**src/rtl/uart_core.sv**
```systemverilog
// ----------------------------------------------------------------------------
// uart_core: 8N1 UART transceiver. The transmitter and receiver are fully
// independent and share one clock and one synchronous reset.
//
// Ports
//   i_clk        system clock, rising edge
//   i_rst        synchronous active-high reset
//   i_tx_enable  transmit request, accepted only while the transmitter is idle
//   i_tx_data    byte to transmit, latched together with the accepted request
//   o_tx         serial output, idles high
//   o_tx_busy    high for exactly 10 bit times per transmitted frame
//   i_rx         serial input, asynchronous to i_clk
//   o_rx_valid   one-cycle strobe when o_rx_byte has been updated
//   o_rx_byte    last correctly framed received byte
// ----------------------------------------------------------------------------
module uart_core #(
    parameter int ClkFreq  = 27_000_000,
    parameter int BaudRate = 115200
) (
    input  logic       i_clk,
    input  logic       i_rst,
    input  logic       i_tx_enable,
    input  logic [7:0] i_tx_data,
    output logic       o_tx,
    output logic       o_tx_busy,
    input  logic       i_rx,
    output logic       o_rx_valid,
    output logic [7:0] o_rx_byte
);

    localparam int BaudCnt = ClkFreq / BaudRate;
    localparam int HalfCnt = BaudCnt / 2;
    localparam int CntW    = $clog2(BaudCnt) + 1;

    localparam logic [CntW-1:0] BaudLast = CntW'(BaudCnt - 1);
    localparam logic [CntW-1:0] HalfLast = CntW'(HalfCnt - 1);

    // ------------------------------------------------------------------
    // Transmitter
    // ------------------------------------------------------------------
    typedef enum logic [1:0] {
        TX_IDLE,
        TX_START,
        TX_DATA,
        TX_STOP
    } tx_state_e;

    tx_state_e       tx_state_q, tx_state_d;
    logic [CntW-1:0] tx_cnt_q, tx_cnt_d;
    logic [2:0]      tx_bit_q, tx_bit_d;
    logic [7:0]      tx_shift_q, tx_shift_d;

    always_ff @(posedge i_clk) begin
        if (i_rst) begin
            tx_state_q <= TX_IDLE;
            tx_cnt_q   <= '0;
            tx_bit_q   <= '0;
            tx_shift_q <= '0;
        end else begin
            tx_state_q <= tx_state_d;
            tx_cnt_q   <= tx_cnt_d;
            tx_bit_q   <= tx_bit_d;
            tx_shift_q <= tx_shift_d;
        end
    end

    // Line level and busy are decoded from the registered state, so the
    // start bit and busy both appear on the edge after the request.
    always_comb begin
        tx_state_d = tx_state_q;
        tx_cnt_d   = tx_cnt_q;
        tx_bit_d   = tx_bit_q;
        tx_shift_d = tx_shift_q;
        o_tx       = 1'b1;
        o_tx_busy  = 1'b1;
        unique case (tx_state_q)
            TX_IDLE: begin
                o_tx_busy = 1'b0;
                tx_cnt_d  = '0;
                if (i_tx_enable) begin
                    tx_shift_d = i_tx_data;
                    tx_bit_d   = '0;
                    tx_state_d = TX_START;
                end
            end
            TX_START: begin
                o_tx = 1'b0;
                if (tx_cnt_q == BaudLast) begin
                    tx_cnt_d   = '0;
                    tx_state_d = TX_DATA;
                end else begin
                    tx_cnt_d = tx_cnt_q + 1'b1;
                end
            end
            TX_DATA: begin
                o_tx = tx_shift_q[0];
                if (tx_cnt_q == BaudLast) begin
                    tx_cnt_d   = '0;
                    tx_shift_d = {1'b0, tx_shift_q[7:1]};
                    tx_bit_d   = tx_bit_q + 3'd1;
                    if (tx_bit_q == 3'd7) begin
                        tx_state_d = TX_STOP;
                    end
                end else begin
                    tx_cnt_d = tx_cnt_q + 1'b1;
                end
            end
            TX_STOP: begin
                o_tx = 1'b1;
                if (tx_cnt_q == BaudLast) begin
                    tx_cnt_d   = '0;
                    tx_state_d = TX_IDLE;
                end else begin
                    tx_cnt_d = tx_cnt_q + 1'b1;
                end
            end
            default: tx_state_d = TX_IDLE;
        endcase
    end

    // ------------------------------------------------------------------
    // Receiver
    // ------------------------------------------------------------------
    typedef enum logic [2:0] {
        RX_IDLE,
        RX_START,
        RX_DATA,
        RX_STOP,
        RX_HOLD,   // good stop bit seen, waiting out its second half
        RX_ERR     // framing error, waiting for the line to return high
    } rx_state_e;

    logic            rx_meta_q, rx_sync_q;
    rx_state_e       rx_state_q, rx_state_d;
    logic [CntW-1:0] rx_cnt_q, rx_cnt_d;
    logic [2:0]      rx_bit_q, rx_bit_d;
    logic [7:0]      rx_shift_q, rx_shift_d;
    logic [7:0]      rx_byte_q, rx_byte_d;
    logic            rx_valid_q, rx_valid_d;

    always_ff @(posedge i_clk) begin
        if (i_rst) begin
            rx_meta_q  <= 1'b1;
            rx_sync_q  <= 1'b1;
            rx_state_q <= RX_IDLE;
            rx_cnt_q   <= '0;
            rx_bit_q   <= '0;
            rx_shift_q <= '0;
            rx_byte_q  <= '0;
            rx_valid_q <= 1'b0;
        end else begin
            rx_meta_q  <= i_rx;
            rx_sync_q  <= rx_meta_q;
            rx_state_q <= rx_state_d;
            rx_cnt_q   <= rx_cnt_d;
            rx_bit_q   <= rx_bit_d;
            rx_shift_q <= rx_shift_d;
            rx_byte_q  <= rx_byte_d;
            rx_valid_q <= rx_valid_d;
        end
    end

    always_comb begin
        rx_state_d = rx_state_q;
        rx_cnt_d   = rx_cnt_q;
        rx_bit_d   = rx_bit_q;
        rx_shift_d = rx_shift_q;
        rx_byte_d  = rx_byte_q;
        rx_valid_d = 1'b0;
        unique case (rx_state_q)
            RX_IDLE: begin
                rx_cnt_d = '0;
                rx_bit_d = '0;
                if (!rx_sync_q) begin
                    rx_state_d = RX_START;
                end
            end
            RX_START: begin
                // Re-check the line half a bit later to reject short glitches
                if (rx_cnt_q == HalfLast) begin
                    rx_cnt_d   = '0;
                    rx_state_d = rx_sync_q ? RX_IDLE : RX_DATA;
                end else begin
                    rx_cnt_d = rx_cnt_q + 1'b1;
                end
            end
            RX_DATA: begin
                if (rx_cnt_q == BaudLast) begin
                    rx_cnt_d   = '0;
                    rx_shift_d = {rx_sync_q, rx_shift_q[7:1]};
                    rx_bit_d   = rx_bit_q + 3'd1;
                    if (rx_bit_q == 3'd7) begin
                        rx_state_d = RX_STOP;
                    end
                end else begin
                    rx_cnt_d = rx_cnt_q + 1'b1;
                end
            end
            RX_STOP: begin
                if (rx_cnt_q == BaudLast) begin
                    rx_cnt_d   = '0;
                    rx_state_d = rx_sync_q ? RX_HOLD : RX_ERR;
                end else begin
                    rx_cnt_d = rx_cnt_q + 1'b1;
                end
            end
            RX_HOLD: begin
                // Publishing after the stop bit ends keeps valid behind tx_busy
                if (rx_cnt_q == HalfLast) begin
                    rx_cnt_d   = '0;
                    rx_byte_d  = rx_shift_q;
                    rx_valid_d = 1'b1;
                    rx_state_d = RX_IDLE;
                end else begin
                    rx_cnt_d = rx_cnt_q + 1'b1;
                end
            end
            RX_ERR: begin
                rx_cnt_d = '0;
                if (rx_sync_q) begin
                    rx_state_d = RX_IDLE;
                end
            end
            default: rx_state_d = RX_IDLE;
        endcase
    end

    assign o_rx_valid = rx_valid_q;
    assign o_rx_byte  = rx_byte_q;

endmodule

```
**config.mk**
```make
export PLATFORM = asap7
export DESIGN_NAME = uart_core
export DESIGN_NICKNAME = d
export VERILOG_FILES = /design/src/rtl/uart_core.sv
export SDC_FILE = /design/constraint.sdc
export NUM_CORES = 1
export LEC_CHECK = 0
export ABC_AREA = 1
export BUFFER_PORTS_ARGS = -buffer_cell BUFx2_ASAP7_75t_R
export CELL_PAD_IN_SITES_DETAIL_PLACEMENT = 2
export CELL_PAD_IN_SITES_GLOBAL_PLACEMENT = 2
export CORE_MARGIN = 2
export CORE_UTILIZATION = 36
export CORNER = TC
export DETAILED_ROUTE_END_ITERATION = 8
export PLACE_DENSITY_LB_ADDON = 0.1
export SLEW_MARGIN = 10
export SYNTH_ARGS = -nofsm -noshare
export SYNTH_HDL_FRONTEND = slang
export SYNTH_SLANG_ARGS = --single-unit
```
**constraint.sdc**
```tcl
# times in ps, capacitances in fF
create_clock -name i_clk -period 256 [get_ports i_clk]
set_input_delay 12.8 -clock i_clk [delete_from_list [all_inputs] [get_ports i_clk]]
set_output_delay 12.8 -clock i_clk [all_outputs]
set_load 10 [all_outputs]
```
==> results of run 1 <==
==> cell type report <==
class                   count  share of cell area [%]
clock buffers               6                    1.09
inverters                  63                    5.34
clock inverters             2                   0.355
flip-flops and latches     56                    30.6
well taps                  80                    4.36
repair buffers             67                    10.7
multi-input cells         228                    47.5
==> power breakdown <==
group	switching, W	leakage [nW]	internal [W]	total (W)
Sequential	0.0000121	12.4	0.000296	0.000308
Combinational	0.000189	34.6	0.000109	0.000298
Clock	0.0000856	0.895	0.0000441	0.000130
==> critical path, cell delays in order, from the launching register on <==
cell	delay [ps]
DFFHQNx1	64
BUFx6f	22
XNOR2x2	35
AO21x1	25
BUFx4f	27
==> how the worst max path moves through the flow <==
stage / slack (ps) / to / depth (start not counted)
after detailed placement: 2 / rx_shift_q[4] / 7
after CTS: 0.9 / rx_cnt_q[8] / 6
after global routing: -4 / rx_state_q[2] / 9
after global placement: 7 / rx_cnt_q[0] / 6
after floorplan: 4 / rx_shift_q[7] / 8
final: 7 / o_tx / 4
==> registers in the layout (all words and copies together), names as in the netlist <==
name        count
rx_bit_q        3
tx_shift_q      8
tx_bit_q        3
o_rx_valid      1
rx_meta_q       1
tx_state_q      2
rx_state_q      3
rx_shift_q      8
rx_sync_q       1
o_rx_byte       8
tx_cnt_q        9
rx_cnt_q        9
==> layer usage <==
metal | part of all wire [%] | wire, um
M2 | 42 | 350
M3 | 51 | 424
M4 | 3.4 | 28
M5 | 2.5 | 21
M6 | 0 | 0
M7 | 0 | 0
==> through the flow <==
stage	util, %	cell area, um^2
detailed placement	41.7	50.2
global route	44.5	53.5
finish	44.5	53.5
floorplan	-	45.3
global placement	41.7	50.2
CTS	43.5	52.2
==> synth_stat cells <==
master    instances  area (um^2)
DFFHQNx1         56         16.3
AO21x1           13         1.14
INVx3             1       0.0729
NAND2x2           1        0.146
NOR3x1            3        0.481
INVx1            58         2.54
NAND2x1          33         2.89
BUFx4f            2        0.233
AND2x2            4        0.350
XNOR2x2           3        0.481
OR2x2             4        0.350
AOI21x1          35         4.08
BUFx2             7        0.510
AOI211x1          8         1.40
BUFx6f            1        0.146
OR3x1             1       0.0875
NOR2x1           40         3.50
BUFx3             2        0.175
AND3x1           17         1.49
OA21x2           14         1.43
XOR2x2            6        0.962
OAI21x1          23         2.68
NAND3x1          20         3.21
NOR2x2            2        0.292
INVx2             4        0.233
==> cells by family (layout without fill, tap and decap cells) <==
kind of cell              Yosys count  count (layout)  synth area share (%)
DFF                                56              56                  36.1
xor gates and xnor gates            9               9                  3.19
and+or+nand+nor                   125             126                  28.3
AOI/OAI and AO/OA                  93              93                  23.7
buffers and inverters              75             138                  8.65
==> timing repair <==
action,4_1_cts,5_1_grt
gates resized for setup,3,4
hold buffers,13,0
pin swaps,0,2
gates cloned,0,1
setup buffers,3,8
endpoints found under the hold margin,11,0
setup endpoints to repair,1,25
==> out/qor.yml, run 1 <==
status: "completed"
fin_cells: 502
wl_um: 825
use_m4_pct: 1.25
htree_levels: 2
io_pins: 23
ff2ff_setup_slack_ps: 11
relSlewSlack_pct: 74.7
dp.cells: 469
syn-num-nets: 370
setup_violations: 0
endpoint_kind: "primary output"
grt_pass1_vias: 3058
reg2reg_depth: 7
layout_common_cells: "57 x INVx1, 55 x DFFHQNx1, 39 x NOR2x1"
via_per_inst: 5.84
min-delay-start: "i_rx"
grt_pass1_wl_um: 1370
drc_errors: 0
yosysUniqueCellTypes: 25
vias: 2931
cp_max_fo: 2
arrival_ps: 236
layout_commonest_cell: "INVx1"
cts_sinks: 56
syn_avg_cell_area_um2: 0.126
crit_start: "tx_state_q[0]"
first_pass_iters: 2
rsz0062_at_grt: "true"
critPathKind: "reg -> out"
setup_tns_ps: 0
ant_nets: 0
start_util_pct: 37.6
dieArea_um2: 231
layout_setup_ws_ps: 7.34
wire_per_inst_um: 1.64
dp_hpwl_um: 608
worstPathRequired_ps: 243
cts_buffers: 5
drt_iter0_drc: 65
p_total_w: 0.000736
leakagePower_nw: 47.9
core_area_um2: 120
min_path_cells: 4
worst_pin_slew_ps: 81.1
worst_r2r_endpoint: "o_rx_byte[7]"
min_path_type: "in -> reg"
layout-drive-gt1-share_pct: 28.4
place.gp.congestion: 0.513
ys_ff_latch: 56
rows: 40
grtUsagem3_pct: 9.73
r2r_start: "rx_cnt_q[2]"
ys_seq_area_share_pct: 36.1
die_h_um: 15.2
pre_cts_ws_ps: 1.56
clk_pin_slew_ps: 32
hold_ws_ps: 3.51
n_fill_cell: 785
diodes: 0
ff_latch_area_um2: 16.3
min_period_over_period_pct: 97.1
root_buffer: "BUFx4"
syn_inst: 358
multi_input_area_um2: 25.4
powerDensity_nw_per_um2: 13800
max-cap-violations: 0
die_w_um: 15.2
port_buffers: 22
hold_viol_final: 0
gr-usage-all-layers_pct: 4.48
fin_nets: 433
syn_area_um2: 45.2
clock.fmax_mhz: 4020
fin_crit_ps: 249
grt_overflow: 0
ys_warn_count: 1
cts_tree: "built"
grt_use_m2_pct: 9.44
ir_worst_vdd_uv: 10600
worst_setup_path_start_kind: "flop"
cts_buffer_depth: 2
slew_violations: 0
grt_start_max_net_pins: 36
area_growth_pct: 18.3
whs_endpoint: "rx_meta_q"
worst_clock_skew_ps: 5.01
top_usage_layer: "M3"
clock_latency_ps: 61
Note: power is estimated with default switching activity, not from simulation.
==> run 2, diff against run 1 <==
- CORE_MARGIN: 2 -> 0.5
- MAX_ROUTING_LAYER: not set -> M5
==> out/qor.yml, run 2 (same netlist as run 1, synthesis figures left out) <==
htree_levels: 2  # unchanged
placed_cell_area_um2: 50.8  # +1.3%
core_area_um2: 123  # +2.5%
endpoint_kind: "flop"
slew_violations: 0  # unchanged
die_w_um: 12.2  # -20%
fin_cells: 503  # +0.20%
setup_violations: 0  # unchanged
rsz0062_at_grt: "true"
worst_pin_slew_ps: 81.5  # +0.376 ps
cts_buffer_depth: 2  # unchanged
grt_pass1_vias: 3089  # +1.0%
relSlewSlack_pct: 74.5  # -0.12 points
wl_um: 783  # -5.1%
diodes: 0  # unchanged
clock_latency_ps: 62  # about the same
place.gp.congestion: 0.511  # -0.37%
grt_start_max_net_pins: 36  # unchanged
status: "completed"
leakagePower_nw: 48.9  # +2.3%
area_growth_pct: 19.5
ir_worst_vdd_uv: 6410  # -40%
final_area_um2: 54.0  # +0.98%
top_regs: "rx_cnt_q: 9 flops, tx_cnt_q: 9 flops"
max_stage_delay_ps: 75  # +11 ps
gr-usage-all-layers_pct: 8.95  # +4.5 points
powerDensity_nw_per_um2: 14300  # +4.2%
crit_start: "rx_cnt_q[2]"
io_pins: 23  # unchanged
grt_overflow: 0  # unchanged
crit_path_cell_trace: "NAND2x1, NOR2x1, BUFx3, NAND2x1, OAI21x1, BUFx3, NAND2x1, OAI21x1, AOI21x1"
layout_commonest_cell: "INVx1"
drc_errors: 0  # unchanged
min_period_over_period_pct: 97.4  # +0.22 points
dp.cells: 476  # +1.5%
min-delay-start: "i_tx_enable"
intPower_w: 0.000484  # +7.8%
vias: 2945  # +0.48%
dp_hpwl_um: 590  # -3.0%
critical_path.slowest_cell: "DFFHQNx1"
max-cap-violations: 0  # unchanged
clock.fmax_mhz: 4010  # -0.23%
fin_nets: 432  # -0.23%
p_switching_w: 0.000290  # +1.1%
hold_viol_final: 0  # unchanged
rows: 41  # +2.5%
worst_clock_skew_ps: 5.45  # +0.447 ps
r2r_start: "rx_cnt_q[2]"
cp_max_fo: 4  # +2
cts_buffers: 5  # unchanged
arrival_ps: 297  # +61 ps
swShare_pct: 37.5  # -1.5 points
worst_setup_path_start_kind: "flop"
worstPathRequired_ps: 304  # +61 ps
clk_pin_slew_ps: 32  # about the same
cts_tree: "built"
cts_sinks: 56  # unchanged
port_buffers: 22  # unchanged
critPathKind: "reg -> reg"
die_h_um: 12.2  # -20%
root_buffer: "BUFx4"
layout-drive-gt1-share_pct: 28.0  # -0.41 points
p_total_w: 0.000774  # +5.2%
fin_crit_ps: 249  # +0.573 ps
drt_iter0_drc: 43  # -34%
via_per_inst: 5.85  # +0.28%
hold_ws_ps: 2.89  # -0.624 ps
wire_per_inst_um: 1.56  # -5.3%
layout_common_cells: "57 x INVx1, 55 x DFFHQNx1, 39 x NOR2x1"
first_pass_iters: 4  # +2
p_seq_share_pct: 39.8  # -2.1 points
p_clk_share_pct: 22.3  # +4.7 points
setup_tns_ps: 0  # unchanged
ant_nets: 0  # unchanged
grt_pass1_wl_um: 1350  # -1.6%
p_comb_share_pct: 37.9  # -2.6 points
crit_top_cell: "NAND2x1"
min_path_type: "in -> reg"
dieArea_um2: 149  # -36%
start_util_pct: 36.7  # -0.92 points
==> run 2: cell types whose count changed in the layout (fill, tap and decap cells not counted), sizes merged <==
cell and delta:
CKINVDC +1, INV -1, NOR2 -1
==> run 2: area by class of cell <==
type	count	area, um^2
Fill cell	821	69.2
Multi-Input combinational cell	227	25.1
Sequential cell	56	16.3
Timing Repair Buffer	67	5.93
Inverter	63	2.86
Tap cell	82	2.39
Clock buffer	6	0.948
Clock inverter	2	0.437
==> run 2: per-stage QoR <==
step	utilization [%]	worst slack, ps
floorplan	-	4.23
global placement	41.3	8.30
detailed placement	41.3	2.48
CTS	43.4	1.30
global route	43.8	-6.14
finish	43.8	6.76
==> run 2: path summary, 6_finish.rpt <==
path,end,slack [ps],cells past startpoint
worst max-delay path,rx_state_q[0],7,9
worst min register to register,rx_sync_q,47,1
worst min-delay path,tx_shift_q[7],3,5
worst max register to register,rx_state_q[0],7,9
==> run 2: worst max-delay path: cells and delay by family, from the launching register on <==
family / cells / cell delay (ps)
compound gates: 3 / 41
flops: 1 / 75
simple gates: 4 / 71
buf+inv: 2 / 48
==> run 2: routing by layer <==
| layer | up-vias | wire (um) | global-route usage [%] |
|---|---|---|---|
| M1 | 1264 | - | - |
| M3 | 50 | 399 | 14.6 |
| M5 | 0 | 16 | 1.80 |
| M4 | 16 | 20 | 1.66 |
| M7 | - | 0 | - |
| M2 | 1615 | 347 | 15.2 |
| M6 | 0 | 0 | - |
==> run 2: timing repair <==
item,in CTS,in global routing
gates resized for setup,2,4
setup endpoints to repair,1,26
hold endpoints to repair,15,0
setup buffers,2,3
hold buffers,14,0
pin swaps,0,2
==> run 2: power groups by stage <==
stage	clock, W	sequential [W]	combinational (W)
finish	0.000172	0.000308	0.000294
global route	0.000186	0.000309	0.000309
CTS	0.000179	0.000309	0.000285
detailed placement	0	0.000321	0.000272
global placement	0	0.000320	0.000271
floorplan	0	0.000323	0.000224
==> run 3, diff against run 2 <==
- GPL_TIMING_DRIVEN: not set -> 0
- PLACE_DENSITY: not set -> 0.75
- PLACE_DENSITY_LB_ADDON: 0.1 -> not set
==> out/qor.yml, run 3 (same netlist as run 1, synthesis figures left out) <==
max-cap-violations: 0  # unchanged
io_pins: 23  # unchanged
min_period_over_period_pct: 97.2  # -0.20 points
powerDensity_nw_per_um2: 14600  # +2.1%
setup_tns_ps: 0  # unchanged
clock.fmax_mhz: 4020  # +0.20%
first_pass_iters: 3  # -1
wl_um: 829  # +5.9%
dieArea_um2: 149  # unchanged
worst_pin_slew_ps: 84.7  # +3.16 ps
ir_worst_vdd_uv: 7190  # +12%
htree_levels: 2  # unchanged
core_area_um2: 123  # unchanged
swShare_pct: 37.0  # -0.48 points
layout_commonest_cell: "INVx1"
place.gp.congestion: 0.506  # -0.94%
rsz0062_at_grt: "true"
grt_pass1_vias: 3043  # -1.5%
root_buffer: "BUFx4"
cp_max_fo: 4  # unchanged
multi_input_area_um2: 25.7  # +2.7%
cts_sinks: 56  # unchanged
min-delay-start: "i_rst"
clk_pin_slew_ps: 33  # about the same
leakagePower_nw: 47.7  # -2.6%
hold_viol_final: 0  # unchanged
intPower_w: 0.000498  # +3.0%
drt_iter0_drc: 30  # -30%
area_growth_pct: 19.6
status: "completed"
top_regs: "rx_cnt_q: 9 flops, tx_cnt_q: 9 flops"
cts_buffer_depth: 2  # unchanged
placed_cell_area_um2: 49.2  # -3.2%
layout_common_cells: "56 x INVx1, 54 x DFFHQNx1, 41 x BUFx2"
grt_overflow: 0  # unchanged
min_path_type: "in -> reg"
port_buffers: 21  # -4.5%
n_fill_cell: 779  # -5.1%
final_area_um2: 54.1  # +0.16%
cts_buffers: 5  # unchanged
hold_ws_ps: 2.37  # -0.516 ps
layout-drive-gt1-share_pct: 28.8  # +0.75 points
fin_nets: 428  # -0.93%
rows: 41  # unchanged
worst_setup_path_start_kind: "flop"
worstPathRequired_ps: 243  # -61 ps
arrival_ps: 236  # -61 ps
wire_per_inst_um: 1.66  # +6.7%
die_h_um: 12.2  # unchanged
grt_pass1_wl_um: 1350  # about the same
fin_crit_ps: 249  # -0.506 ps
p_total_w: 0.000791  # +2.2%
setup_violations: 0  # unchanged
gr-usage-all-layers_pct: 9.09  # +0.15 points
p_comb_share_pct: 37.7  # -0.2 points
critPathKind: "reg -> out"
ant_nets: 0  # unchanged
diodes: 0  # unchanged
die_w_um: 12.2  # unchanged
clock_latency_ps: 62  # about the same
relSlewSlack_pct: 73.5  # -0.99 points
ff_latch_area_um2: 16.4  # about the same
p_clk_share_pct: 23.2  # +0.9 points
endpoint_kind: "primary output"
dp_hpwl_um: 589  # -0.17%
cts_tree: "built"
vias: 2949  # +0.14%
r2r_start: "rx_cnt_q[0]"
crit_start: "tx_state_q[0]"
fin_util_pct: 43.9  # +0.071 points
worst_clock_skew_ps: 5.16  # -0.297 ps
start_util_pct: 36.7  # unchanged
drc_errors: 0  # unchanged
via_per_inst: 5.91  # +0.94%
p_seq_share_pct: 39.2  # -0.6 points
p_switching_w: 0.000293  # +0.92%
grt_start_max_net_pins: 19  # -47%
slew_violations: 0  # unchanged
## run 3: changes by cell type in the layout (fill, tap and decap cells not counted), moves of 2 or more
cell / change
BUFx3: -11
BUFx2: +6
NOR2x2: +3
BUFx6f: -2
NAND3x1: -2
NAND3x2: +2
## run 3: final cells by class
type | instances | share of cell area [%]
Timing Repair Buffer | 50 | 7.82
Buffer | 11 | 1.86
Clock inverter | 1 | 0.593
Multi-Input combinational cell | 229 | 47.6
Inverter | 63 | 5.31
Sequential cell | 56 | 30.3
Tap cell | 82 | 4.42
Clock buffer | 7 | 2.13
## run 3: path summary, 6_finish.rpt
check	end	slack (ps)	cells past startpoint
hold reg to reg	rx_sync_q	45	1
setup reg to reg	rx_cnt_q[6]	10	7
setup / recovery	o_tx	7	4
hold / removal	rx_shift_q[3]	2	4
## run 3: worst max-delay path, cell delays in order, from the launching register on
cell      delay [ps]
DFFHQNx2          66
BUFx6f            23
XNOR2x2           36
AO21x1            25
BUFx6f            24
## run 3: per-stage QoR
step / setup slack (ps) / std cells
after CTS: 0.0680 / 488
after detailed placement: -24.0 / 461
after global placement: -19.7 / 461
after floorplan: 4.23 / 358
after global routing: -3.61 / 499
final: 7.27 / 499
## run 3: power by group through the flow
stage / logic (W) / registers, W / clock network (W)
2_1_floorplan: 0.000224 / 0.000323 / 0
3_3_place_gp: 0.000256 / 0.000324 / 0
3_5_place_dp: 0.000258 / 0.000324 / 0
4_1_cts: 0.000277 / 0.000310 / 0.000187
5_1_grt: 0.000313 / 0.000311 / 0.000195
6_report: 0.000298 / 0.000310 / 0.000183
## run 3: routing by layer
layer | wire length, um | track usage (%)
M4 | 21 | 1.71
M6 | 0 | -
M2 | 338 | 14.7
M5 | 16 | 1.96
M7 | 0 | -
M3 | 453 | 15.4
## run 3: repair_timing
action	in CTS	in global routing
endpoints found under the hold margin	14	1
setup buffers	7	7
setup endpoints to repair	29	33
resized for setup	5	14
pin swaps	2	6
hold buffers	13	1
cloned	0	3
